--- config.mk ---
export PLATFORM = asap7
export DESIGN_NAME = sram_read_slave
export DESIGN_NICKNAME = d
export VERILOG_FILES = /design/src/rtl/sram_read_slave.sv
export SDC_FILE = /design/constraint.sdc
export NUM_CORES = 1
export LEC_CHECK = 0
export BUFFER_PORTS_ARGS = -buffer_cell BUFx2_ASAP7_75t_R
export CAP_MARGIN = 20
export CORE_ASPECT_RATIO = 1.4
export CORE_MARGIN = 1
export CORE_UTILIZATION = 35
export CORNER = TC
export CTS_CLUSTER_DIAMETER = 10
export DETAILED_ROUTE_END_ITERATION = 10
export PLACE_DENSITY_LB_ADDON = 0.2
export SLEW_MARGIN = 20
export SYNTH_ARGS = -nofsm -noshare
export SYNTH_HDL_FRONTEND = slang
export SYNTH_SLANG_ARGS = --single-unit
--- constraint.sdc ---
# times in ps, capacitances in fF
create_clock -name clk -period 440 [get_ports clk]
set_clock_uncertainty 20 [all_clocks]
set_input_delay 88 -clock clk [delete_from_list [all_inputs] [get_ports clk]]
set_output_delay 88 -clock clk [all_outputs]
set_load 5 [all_outputs]
--- src/rtl/sram_read_slave.sv ---
// AXI read responder for a single-port synchronous SRAM: one burst at a time,
// one SRAM fetch per beat, registered R channel with RREADY backpressure.
//
// state | meaning
// IDLE  | ARREADY high, waiting for an AR request
// FETCH | SRAM strobed at r_addr (suppressed for error bursts)
// WAIT  | SRAM data returns, captured into the R registers
// RESP  | RVALID high, holding the beat until RREADY
module sram_read_slave #(
    parameter int IDS_W  = 8,
    parameter int DATA_W = 32,
    parameter int ADDR_W = 32,
    parameter int MEM_AW = 14
) (
    input  logic              clk,
    input  logic              rst,
    input  logic [IDS_W-1:0]  ARID,
    input  logic [ADDR_W-1:0] ARADDR,
    input  logic [3:0]        ARLEN,
    input  logic [2:0]        ARSIZE,
    input  logic [1:0]        ARBURST,
    input  logic              ARVALID,
    output logic              ARREADY,
    output logic [IDS_W-1:0]  RID,
    output logic [DATA_W-1:0] RDATA,
    output logic [1:0]        RRESP,
    output logic              RLAST,
    output logic              RVALID,
    input  logic              RREADY,
    output logic              mem_cs,
    output logic [MEM_AW-1:0] mem_addr,
    input  logic [DATA_W-1:0] mem_rdata
);

    typedef enum logic [1:0] {
        S_IDLE,
        S_FETCH,
        S_WAIT,
        S_RESP
    } state_t;

    state_t              r_state,   w_state_nxt;
    logic [IDS_W-1:0]    r_id,      w_id_nxt;
    logic [3:0]          r_len,     w_len_nxt;
    logic [3:0]          r_beat,    w_beat_nxt;
    logic [MEM_AW-1:0]   r_addr,    w_addr_nxt;
    logic                r_err,     w_err_nxt;
    logic                r_incr,    w_incr_nxt;
    logic                r_arready, w_arready_nxt;
    logic                r_rvalid,  w_rvalid_nxt;
    logic                r_rlast,   w_rlast_nxt;
    logic [IDS_W-1:0]    r_rid,     w_rid_nxt;
    logic [DATA_W-1:0]   r_rdata,   w_rdata_nxt;
    logic [1:0]          r_rresp,   w_rresp_nxt;
    logic                w_ar_hs;
    logic                w_unused;

    // Byte-lane and above-SRAM address bits carry no information for word reads.
    assign w_unused = ^{ARADDR[ADDR_W-1:MEM_AW+2], ARADDR[1:0]};

    assign w_ar_hs = (r_state == S_IDLE) & r_arready & ARVALID;

    always_comb begin
        w_state_nxt   = r_state;
        w_id_nxt      = r_id;
        w_len_nxt     = r_len;
        w_beat_nxt    = r_beat;
        w_addr_nxt    = r_addr;
        w_err_nxt     = r_err;
        w_incr_nxt    = r_incr;
        w_arready_nxt = r_arready;
        w_rvalid_nxt  = r_rvalid;
        w_rlast_nxt   = r_rlast;
        w_rid_nxt     = r_rid;
        w_rdata_nxt   = r_rdata;
        w_rresp_nxt   = r_rresp;

        case (r_state)
            S_IDLE: begin
                w_arready_nxt = 1'b1;
                if (w_ar_hs) begin
                    w_id_nxt      = ARID;
                    w_len_nxt     = ARLEN;
                    w_addr_nxt    = ARADDR[MEM_AW+1:2];
                    w_err_nxt     = (ARSIZE != 3'b010) | ARBURST[1];
                    w_incr_nxt    = (ARBURST == 2'b01);
                    w_beat_nxt    = 4'd0;
                    w_arready_nxt = 1'b0;
                    w_state_nxt   = S_FETCH;
                end
            end
            S_FETCH: begin
                w_state_nxt = S_WAIT;
            end
            S_WAIT: begin
                w_rdata_nxt  = r_err ? '0 : mem_rdata;
                w_rvalid_nxt = 1'b1;
                w_rlast_nxt  = (r_beat == r_len);
                w_rresp_nxt  = r_err ? 2'b10 : 2'b00;
                w_rid_nxt    = r_id;
                w_state_nxt  = S_RESP;
            end
            S_RESP: begin
                if (RREADY) begin
                    w_rvalid_nxt = 1'b0;
                    if (r_rlast) begin
                        w_rlast_nxt   = 1'b0;
                        w_arready_nxt = 1'b1;
                        w_state_nxt   = S_IDLE;
                    end else begin
                        w_beat_nxt  = r_beat + 4'd1;
                        // Natural MEM_AW-bit wrap at the top of the SRAM.
                        if (r_incr)
                            w_addr_nxt = r_addr + {{(MEM_AW-1){1'b0}}, 1'b1};
                        w_state_nxt = S_FETCH;
                    end
                end
            end
            default: begin
                w_state_nxt = S_IDLE;
            end
        endcase
    end

    always_ff @(posedge clk or negedge rst) begin
        if (!rst) begin
            r_state   <= S_IDLE;
            r_id      <= '0;
            r_len     <= 4'd0;
            r_beat    <= 4'd0;
            r_addr    <= '0;
            r_err     <= 1'b0;
            r_incr    <= 1'b0;
            r_arready <= 1'b0;
            r_rvalid  <= 1'b0;
            r_rlast   <= 1'b0;
            r_rid     <= '0;
            r_rdata   <= '0;
            r_rresp   <= 2'b00;
        end else begin
            r_state   <= w_state_nxt;
            r_id      <= w_id_nxt;
            r_len     <= w_len_nxt;
            r_beat    <= w_beat_nxt;
            r_addr    <= w_addr_nxt;
            r_err     <= w_err_nxt;
            r_incr    <= w_incr_nxt;
            r_arready <= w_arready_nxt;
            r_rvalid  <= w_rvalid_nxt;
            r_rlast   <= w_rlast_nxt;
            r_rid     <= w_rid_nxt;
            r_rdata   <= w_rdata_nxt;
            r_rresp   <= w_rresp_nxt;
        end
    end

    assign ARREADY  = r_arready;
    assign RVALID   = r_rvalid;
    assign RLAST    = r_rlast;
    assign RID      = r_rid;
    assign RDATA    = r_rdata;
    assign RRESP    = r_rresp;
    assign mem_cs   = (r_state == S_FETCH) & ~r_err;
    assign mem_addr = r_addr;

endmodule

# ---- Word-level counts from Yosys, hierarchy flattened
# Cells that the tools add are included.
dict set report totals {
  reg_bits 79
  input_bits 85
  output_inout_bits 60
  word_cells 62
}
dict set report classes {
  n_addsub 2
  eq_ne 11
  mux 22
  bitwise_logic 5
  n_reduce_logical 9
}
# op count
set ops {}
lappend ops {{two-way mux 14 bit} 4}
lappend ops {{two-way mux 32 bit} 1}
lappend ops {{case mux 14 bit (2 select lines)} 1}
lappend ops {{adder 14 x 1 -> 14 bit (second input constant)} 1}
lappend ops {{two-way mux 4 bit} 3}
lappend ops {{!= test 2 bit (second input constant)} 5}
lappend ops {{case mux 2 bit (4 select lines)} 1}
lappend ops {{case mux 4 bit (2 select lines)} 1}
lappend ops {{two-way mux 2 bit} 3}
lappend ops {{case mux 1 bit (2 select lines)} 3}
lappend ops {{AND reduction 2 bit} 3}
lappend ops {{two-way mux 1 bit} 5}
lappend ops {{AND reduction 5 bit} 1}
lappend ops {{adder 4 x 1 -> 4 bit (second input constant)} 1}
lappend ops {{== test 2 x 1 -> 1 bit (second input constant)} 2}
lappend ops {{== test 2 bit (second input constant)} 2}
lappend ops {{== test 4 bit} 1}
lappend ops {{AND reduction 4 bit} 1}
lappend ops {{nonzero test 2 bit} 2}
lappend ops {{AND 1 bit} 3}
lappend ops {{!= test 3 x 2 -> 1 bit (second input constant)} 1}
lappend ops {{AND reduction 3 bit} 1}
lappend ops {{zero test 2 bit} 1}
lappend ops {{NOT 1 bit} 1}
lappend ops {{OR 1 bit} 1}

# ---- Depth between registers and ports, before layout
# Gate-level depths: netlist of the first run.
dict set report depth {
  ltp_word 5
  ltp_mapped 7
  ltp_nobuf 5
}

# ---- Worst setup path before layout of the first run
# No wires, ideal clock.
dict set report synth_timing {
  path_type {reg-to-reg}
  startpoint {reg r_addr[1], in the netlist mem_addr[1]}
  endpoint {reg r_addr[13], in the netlist mem_addr[13]}
  setup_time_ps 28.2
  arrival_ps 290.6
  required_time_ps 391.8
  setup_slack_ps 101.3
  stages_incl_launch_ff 7
  n_path_buf 1
  period_less_slack_ps 338.7
  path_cell_list {DFFASRHQNx1 > OR4x2 > OR5x1 > BUFx3 > OR4x1 > AO21x1 > AOI22x1}
}
dict set report synth_via {
  elab_chain_cells 5
}
# item line_no
set synth_lines {}
lappend synth_lines {{from (decl)} 46} ;# logic [MEM_AW-1:0] r_addr, w_addr_nxt;
lappend synth_lines {{from (signal assigned)} 145} ;# r_addr <= w_addr_nxt;
lappend synth_lines {{adder 14 x 1 -> 14 bit} 114} ;# w_addr_nxt = r_addr + {{(MEM_AW-1){1'b0}}, 1'b1};
lappend synth_lines {{two-way mux 14 bit} 113} ;# if (r_incr)
lappend synth_lines {{two-way mux 14 bit} 106} ;# if (r_rlast) begin
lappend synth_lines {{two-way mux 14 bit} 104} ;# if (RREADY) begin
lappend synth_lines {{case mux 14 bit (2 select lines)} 78} ;# case (r_state)
# Every way passes these cells. The select of a mux whose other input is x is not followed.
# A chain may end at the register's enable or synchronous reset.

# ---- Final worst setup path of the first run
dict set report layout_timing {
  startpoint {reg r_state[0]}
  endpoint {out mem_cs}
}
dict set report layout_via {
  elab_chain_cells 2
}
# item line_no
set layout_lines {}
lappend layout_lines {{from (decl)} 42} ;# state_t r_state, w_state_nxt;
lappend layout_lines {{from (signal assigned)} 141} ;# r_state <= w_state_nxt;
lappend layout_lines {{== test 2 x 1 -> 1 bit} 163} ;# assign mem_cs = (r_state == S_FETCH) & ~r_err;
lappend layout_lines {{AND 1 bit} 163}
lappend layout_lines {{to (decl)} 30} ;# output logic mem_cs,
# Every way passes these cells.

==> reports/qor.yml, run 1 <==
start_kind: "flip-flop"
synth-xor-area-share_pct: 1.46
outcome: "finished clean"
critical_path.top_delay_family: "flip-flops"
cts_root_buffer: "BUFx4"
dpl_cell_area_um2: 69.4
cts_resized: 0
ctsHoldBuffers: 0
synth-main-ff-cell: "DFFASRHQNx1"
crit_path_start: "r_state[0]"
syn_avg_cell_area_um2: 0.144
synth_cells: 383
dr.pass1.iters: 3
finalNetCount: 663
avgViaCountPerCell: 5.96
dr_wl_m3_um: 591
synth_warnings: 1
clkLatencyLatePin_ps: 63
pre_cts_ws_ps: 85.5
grt_pass1_wl_mm: 1.90
synth_compound_area_share_pct: 20.5
die_w_um: 12.6
dr_total_vias: 4118
dp_cells: 673
max_freq_mhz: 2780
gp_congestion: 0.517
drc: 0
setup_ws_ps: 80.5
drt-total-wl_mm: 1.19
synth_comb_area_leader: "compound AO/OA/AOI/OAI gates"
cp_slowest_stage_delay_ps: 95
cpMaxStageDelayCell: "DFFASRHQNx1"
grt_max_degree: 53
period_share_pct: 81.7
end_kind: "output pin"
cp.arrival_ps: 252
core-area_um2: 154
clk_path_buf_depth: 2
dp_hpwl_um: 867
final_area_um2: 71.4
numClockSinks: 78
ys_types: 28
grt_pass1_vias: 3870
drive_gt1_share_pct: 32.2
synth.largest_area_cell: "DFFASRHQNx1"
nFillCells: 836
crit_fanout: 10
power_leakage_uw: 0.0485
hp-class: "in2async"
cts_tree: "built"
setup_viol_count_final: 0
start_util_pct: 35.9
syn2layout_area_growth_pct: 29.7
cts_buffers: 9
cap_viol_max_count: 0
post-route-min-period_ps: 360
n_antenna_cell: 0
vdd_drop_max_v: 0.00483
synth.area.top_cells: "DFFASRHQNx1 (54%), AO21x1 (9.7%), AND3x1 (6.0%)"
cts_setup_buffers: 0
hold_viol_final: 0
yosys.area_share.simple_pct: 15.6
drt_iter0_drc: 78
ys_ff_latch: 78
fin_tns_setup_ps: 0
r2r-start: "mem_addr[1]"
fp.dieH_um: 16.8
grt_usage_pct: 6.83
die_area_um2: 212
critPathKind: "reg2out"
wl_m2_um: 444
final_core_util_pct: 46.5
rsz0062_at_grt: "false"
critPathBufInv: 2
slew_viol_final: 0
ctsHtreeMaxLevel: 3
rows: 54
power_density_nw_per_um2: 16100
ios: 145
path_cells: "INVx1 > AND3x1 > BUFx2"
synth_area_um2: 55.1
grt_overflow_total: 0
synthAdderAreaFrac_pct: 0
synthArstFlopShare_pct: 100
seq_area_frac_synth_pct: 53.7
tightest_slew_ps: 131
wl_m4_um: 91
port_buffers: 125
ant_nets: 0
slew_headroom_pct: 59.2
synthDominantCellAreaShare_pct: 53.7
clk_pin_slew_ps: 24
worstPathRequired_ps: 332
final_cell_count_no_fill: 691
wl_per_cell_um: 1.73
==> kinds of logic after synthesis <==
| logic type | Yosys count |
|---|---|
| buffers and inverters | 91 |
| xor gates and xnor gates | 5 |
| AOI/OAI and AO/OA | 111 |
| and+or+nand+nor | 96 |
| DFF | 78 |
| other | 2 |
==> cell usage in the layout, fill, tap and decap left out, types with 12 or more instances in the layout <==
cell	n
BUFx2	126
TIEHIx1	78
NOR2x1	14
OAI21x1	13
AO21x1	61
INVx1	66
OA21x2	18
OR3x1	15
NAND2x1	12
AND3x1	38
DFFASRHQNx1	78
==> synth_stat cells, types with 2 or more instances <==
cell and count:
DFFASRHQNx1 78, INVx1 66, AO21x1 61, AND3x1 38
BUFx2 24, OA21x2 18, OR3x1 15, NOR2x1 14
OAI21x1 13, NAND2x1 12, AOI22x1 9, OR2x2 6
AND2x2 4, XNOR2x2 4, OAI22x1 3, OR4x2 3
AO32x1 2, OA211x2 2, OR5x1 2
==> cell type report <==
type                    instances  area [um^2]  share of cell area, %
flip-flops and latches         78         29.6                   41.4
multi-input cells             212         20.7                   29.0
repair buffers                132         9.96                   13.9
tie cells                      79         3.46                   4.84
well taps                     108         3.15                   4.41
inverters                      66         2.89                   4.04
clock buffers                  12         1.37                   1.92
clock inverters                 4        0.350                  0.490
==> path summary, 6_finish.rpt <==
path	to	depth (start not counted)	slack, ps
worst min-delay path	RDATA[22]	1	17
worst max register to register	mem_addr[13]	5	84
max in group asynchronous	r_id[7]	2	282
worst max-delay path	mem_cs	3	80
min in group clk	r_id[1]	2	21
worst min register to register	mem_addr[13]	1	41
==> flip-flops by register name, summed over array words and instances, names as in the netlist <==
name,flops
r_beat,4
r_state,2
RDATA,32
RID,8
RLAST,1
RVALID,1
r_err,1
ARREADY,1
r_id,8
r_incr,1
r_len,4
RRESP,1
mem_addr,14
==> per-stage QoR <==
step / hold WS [ps] / total power, uW
detailed placement: 41.3 / 1020
global route: 16.0 / 1190
finish: 17.1 / 1150
CTS: 17.4 / 1150
global placement: 40.2 / 1020
floorplan: 37.8 / 890
==> routing by layer <==
layer | vias to the layer above | GRT usage (%) | part of all wire, %
M1 | 1568 | - | -
M2 | 2238 | 14.3 | 37
M3 | 235 | 14.1 | 49
M4 | 77 | 2.27 | 7.6
M5 | 0 | 2.85 | 5.6
M6 | 0 | 0 | 0
M7 | - | 0 | 0
==> where the power goes <==
| part | internal (uW) | total (uW) | switching (uW) |
|---|---|---|---|
| Sequential | 343 | 417 | 73.9 |
| Combinational | 242 | 599 | 357 |
| Clock | 60.3 | 135 | 74.4 |
| Total | 646 | 1150 | 505 |
Note: power is estimated with default switching activity, not from simulation.
==> inputs of run 2 (changes only) <==
- clock period: 440 -> 289 ps (I/O delays scaled with it)
==> run 2 against run 1 <==
Compared with the run above:
- the flow now finishes with violations (negative setup slack)
- die area did not move
- first-iteration DRC count up 21%
- sequential cell count unchanged
- worst hold slack got worse by 15 ps
- cell area increased by 9.1%
- largest cell class unchanged
- highest routed layer unchanged
==> reports/qor.yml, run 2 (same netlist as run 1, synthesis figures left out) <==
clkLatencyLatePin_ps: 64
grt_max_degree: 34
slew_viol_final: 0
final_cell_count_no_fill: 766
rsz0062_at_grt: "true"
dp_hpwl_um: 912
drive_gt1_share_pct: 40.6
wl_per_cell_um: 1.63
dpl_cell_area_um2: 71.9
path_cells: "OR4x2 > OR5x1 > BUFx3 > BUFx6f > OAI21x1 > AO21x1 > OA21x2"
cpMaxStageDelayCell: "DFFASRHQNx1"
final_area_um2: 77.9
start_kind: "flip-flop"
cts_root_buffer: "BUFx4"
grt_overflow_total: 0
gp_congestion: 0.506
syn2layout_area_growth_pct: 41.5
power_leakage_uw: 0.0579
drt_iter0_drc: 94
numClockSinks: 78
start_util_pct: 35.9
n_antenna_cell: 0
max_freq_mhz: 3420
rows: 54
dr_total_vias: 4452
hold_viol_final: 0
slew_headroom_pct: 66.4
cp_slowest_stage_delay_ps: 63
clk_path_buf_depth: 2
cts_buffers: 9
ctsHtreeMaxLevel: 3
grt_pass1_wl_mm: 1.98
dp_cells: 699
largest_register_ffs: 32
final_core_util_pct: 50.8
outcome: "finished, violations left"
tightest_slew_ps: 108
vdd_drop_max_v: 0.00739
drt-total-wl_mm: 1.25
cp.arrival_ps: 319
post-route-min-period_ps: 292
holdWs_ps: 1.62
port_buffers: 125
ant_nets: 0
clk_pin_slew_ps: 25
period_share_pct: 101
cap_viol_max_count: 0
end_kind: "flip-flop"
crit_fanout: 3
dr.pass1.iters: 4
power_density_nw_per_um2: 23600
ios: 145
final_common_cell: "BUFx2"
critPathKind: "reg2reg"
layout_common_cells: "BUFx2 (160), DFFASRHQNx1 (78), TIEHIx1 (78)"
cts_tree: "built"
grt_usage_pct: 7.10
die_w_um: 12.6
drc: 0
avgViaCountPerCell: 5.81
die_area_um2: 212
violations: "negative setup slack"
setup_ws_ps: -3.00
grt_pass1_vias: 4181
worstPathRequired_ps: 316
fp.dieH_um: 16.8
hp-class: "in2reg"
finalNetCount: 738
setup_viol_count_final: 2
core-area_um2: 154
run 2: timing repair:
item | CTS | global route
setup buffers | 9 | 5
hold buffers | 22 | 14
endpoints found under the setup margin | 7 | 19
resized for setup | 4 | 6
gates cloned | 0 | 2
pin swaps | 11 | 9
endpoints found under the hold margin | 41 | 14
run 2: worst paths after layout:
| kind | to | cells past startpoint | startpoint | slack [ps] |
|---|---|---|---|---|
| worst min-delay path | r_incr | 4 | ARBURST[0] | 2 |
| worst min register to register | mem_addr[13] | 1 | mem_addr[13] | 41 |
| min in group asynchronous | RDATA[5] | 2 | rst | 3 |
| max in group asynchronous | r_incr | 3 | rst | 161 |
| worst max-delay path | mem_addr[9] | 7 | mem_addr[3] | -3 |
| worst max register to register | mem_addr[9] | 7 | mem_addr[3] | -3 |
run 2: per-layer routing:
layer  routed length (um)  share of wire [%]  global-route usage [%]
M2                    467                 37                    14.7
M3                    630                 51                    14.7
M4                     85                6.8                    2.18
M5                     63                5.1                    3.08
M6                      0                  0                       0
M7                      0                  0                       0
run 2: stage by stage:
stage	total power, uW	TNS (ps)	setup WS, ps
2_1_floorplan	1360	-150	-47.2
3_3_place_gp	1600	-29.5	-11.0
3_5_place_dp	1610	-34.5	-11.7
4_1_cts	1830	-11.3	-2.49
5_1_grt	1910	-52.1	-11.5
6_report	1840	-4.53	-3.00
run 2: layout make-up:
cell class                 instances  area [um^2]
timing repair buffer             205         16.1
clock inverter                     4        0.365
clock buffer                      12         1.27
sequential                        78         29.6
tap                              108         3.15
fill                             839         75.6
tie                               79         3.46
inverter                          66         2.92
multi-input combinational        214         21.1
run 2: report_power, final:
part	total (uW)	internal, uW	switching [uW]
clock network	198	84.5	113
registers	614	523	91.6
logic	1030	439	587
run 2: worst max-delay path, delay by kind of cell, from the launching register on:
kind / cells / cell delay [ps]
AND/OR/NAND/NOR: 2 / 96
buffers and inverters: 2 / 44
AO/OA/AOI/OAI: 3 / 52
flip-flops: 1 / 63
==> inputs of run 3 (changes only) <==
- clock period: 289 -> 270 ps (I/O delays scaled with it)
==> run 3 against run 2 <==
Compared with the run above:
- the flow still finishes with violations (negative setup slack)
- cell area up 2.6%
- critical path type unchanged
- sequential share of layout area is 0.96 points lower
- clock power grew 4%
==> reports/qor.yml, run 3 (same netlist as run 1, synthesis figures left out) <==
slew_headroom_pct: 49.8
cts_buffers: 9
rsz0062_at_grt: "true"
clkLatencyLatePin_ps: 64
cts_tree: "built"
wl_m2_um: 462
dr.pass1.iters: 4
crit_fanout: 5
start_util_pct: 35.9
grt_overflow_total: 0
tightest_slew_ps: 161
power_leakage_uw: 0.0607
hp-class: "in2reg"
wl_m4_um: 87
dr_wl_m3_um: 647
nFillCells: 817
critPathKind: "reg2reg"
setup_viol_count_final: 18
cap_viol_max_count: 0
end_kind: "flip-flop"
largest_register_ffs: 32
drc: 0
cp.arrival_ps: 326
n_antenna_cell: 0
avgViaCountPerCell: 5.74
grt_usage_pct: 7.28
power_uw: 2010
fin_tns_setup_ps: -218
period_share_pct: 110
final_common_cell: "BUFx2"
vdd_drop_max_v: 0.00688
grt_pass1_vias: 4459
numClockSinks: 78
cts_root_buffer: "BUFx4"
grt_max_degree: 79
hold_viol_final: 0
wl_per_cell_um: 1.59
regArea_um2: 29.6
slew_viol_final: 0
drive_gt1_share_pct: 43.5
ant_nets: 0
start_kind: "flip-flop"
clk_path_buf_depth: 2
outcome: "finished, violations left"
maxUsedRoutingLayer: "M5"
ios: 145
port_buffers: 125
die_w_um: 12.6
drt_iter0_drc: 99
core-area_um2: 154
violations: "negative setup slack"
dr_total_vias: 4531
rows: 54
clk_pin_slew_ps: 26
worstPathRequired_ps: 300
multiInputGateArea_um2: 20.8
fp.dieH_um: 16.8
finalNetCount: 761
post-route-min-period_ps: 296
syn2layout_area_growth_pct: 45.2
drt-total-wl_mm: 1.26
dp_hpwl_um: 904
grt_pass1_wl_mm: 2.04
gp_congestion: 0.514
layout_common_cells: "BUFx2 (168), DFFASRHQNx1 (78), TIEHIx1 (78)"
setup_ws_ps: -25.7
die_area_um2: 212
power_density_nw_per_um2: 25200
max_freq_mhz: 3380
ctsHtreeMaxLevel: 3
-- run 3: changes by cell type in the layout (fill, tap and decap cells not counted), sizes merged --
cell   previous run  this run
BUF             217       240
OAI21            14        13
INV              70        71
-- run 3: where the power goes --
part	switching (uW)	total [uW]	internal, uW
Combinational	645	1150	510
Sequential	93.8	653	560
Clock	121	206	84.6
Total	859	2010	1150
-- run 3: worst max-delay path: stages, from the launching register on --
cell	delay [ps]
DFFASRHQNx1	65
OR4x2	49
OR5x1	52
BUFx6f	26
BUFx3	17
OAI21x1	11
AO21x1	20
OA21x2	21
-- run 3: metrics by stage --
stage                     util [%]  std cells  cell area, um^2  hold WS [ps]  setup WS [ps]
after floorplan                  -        460             58.9          12.8          -66.2
after global routing          52.1        789             79.9         0.131          -30.3
after detailed placement      47.5        708             72.9          42.3          -36.0
final                         52.1        789             79.9          3.72          -25.7
after global placement        47.5        708             72.9          41.9          -36.2
after CTS                     51.0        771             78.2     0.0000833          -24.2
-- run 3: final cells by class --
cell class                      count  area share (%)
Clock buffer                       11            1.46
Clock inverter                      5           0.511
Inverter                           66            3.74
Multi-Input combinational cell    213            26.1
Sequential cell                    78            37.0
Tap cell                          108            3.94
Tie cell                           79            4.32
Timing Repair Buffer              229            23.0
-- run 3: path summary, 6_finish.rpt --
kind | end | cells after the start | slack (ps) | start
worst max-delay path | mem_addr[9] | 7 | -26 | mem_addr[0]
worst min-delay path | r_len[2] | 3 | 4 | ARLEN[2]
worst max register to register | mem_addr[9] | 7 | -26 | mem_addr[0]
worst min register to register | mem_addr[13] | 1 | 42 | mem_addr[13]
max in group asynchronous | RID[3] | 3 | 171 | rst
min in group asynchronous | RDATA[25] | 3 | 9 | rst
-- run 3: repair_timing --
action | in CTS | in global routing
pin swaps | 11 | 5
endpoints found under the hold margin | 38 | 15
hold buffers | 38 | 15
resized for setup | 10 | 17
cloned | 1 | 0
setup endpoints to repair | 21 | 31
setup buffers | 9 | 5
-- run 3: routing by layer --
layer / global-route usage (%) / up-vias
M1: - / 1766
M2: 15.1 / 2446
M3: 15.3 / 239
M4: 2.38 / 80
M5: 2.81 / 0
M6: 0 / 0
M7: 0 / -
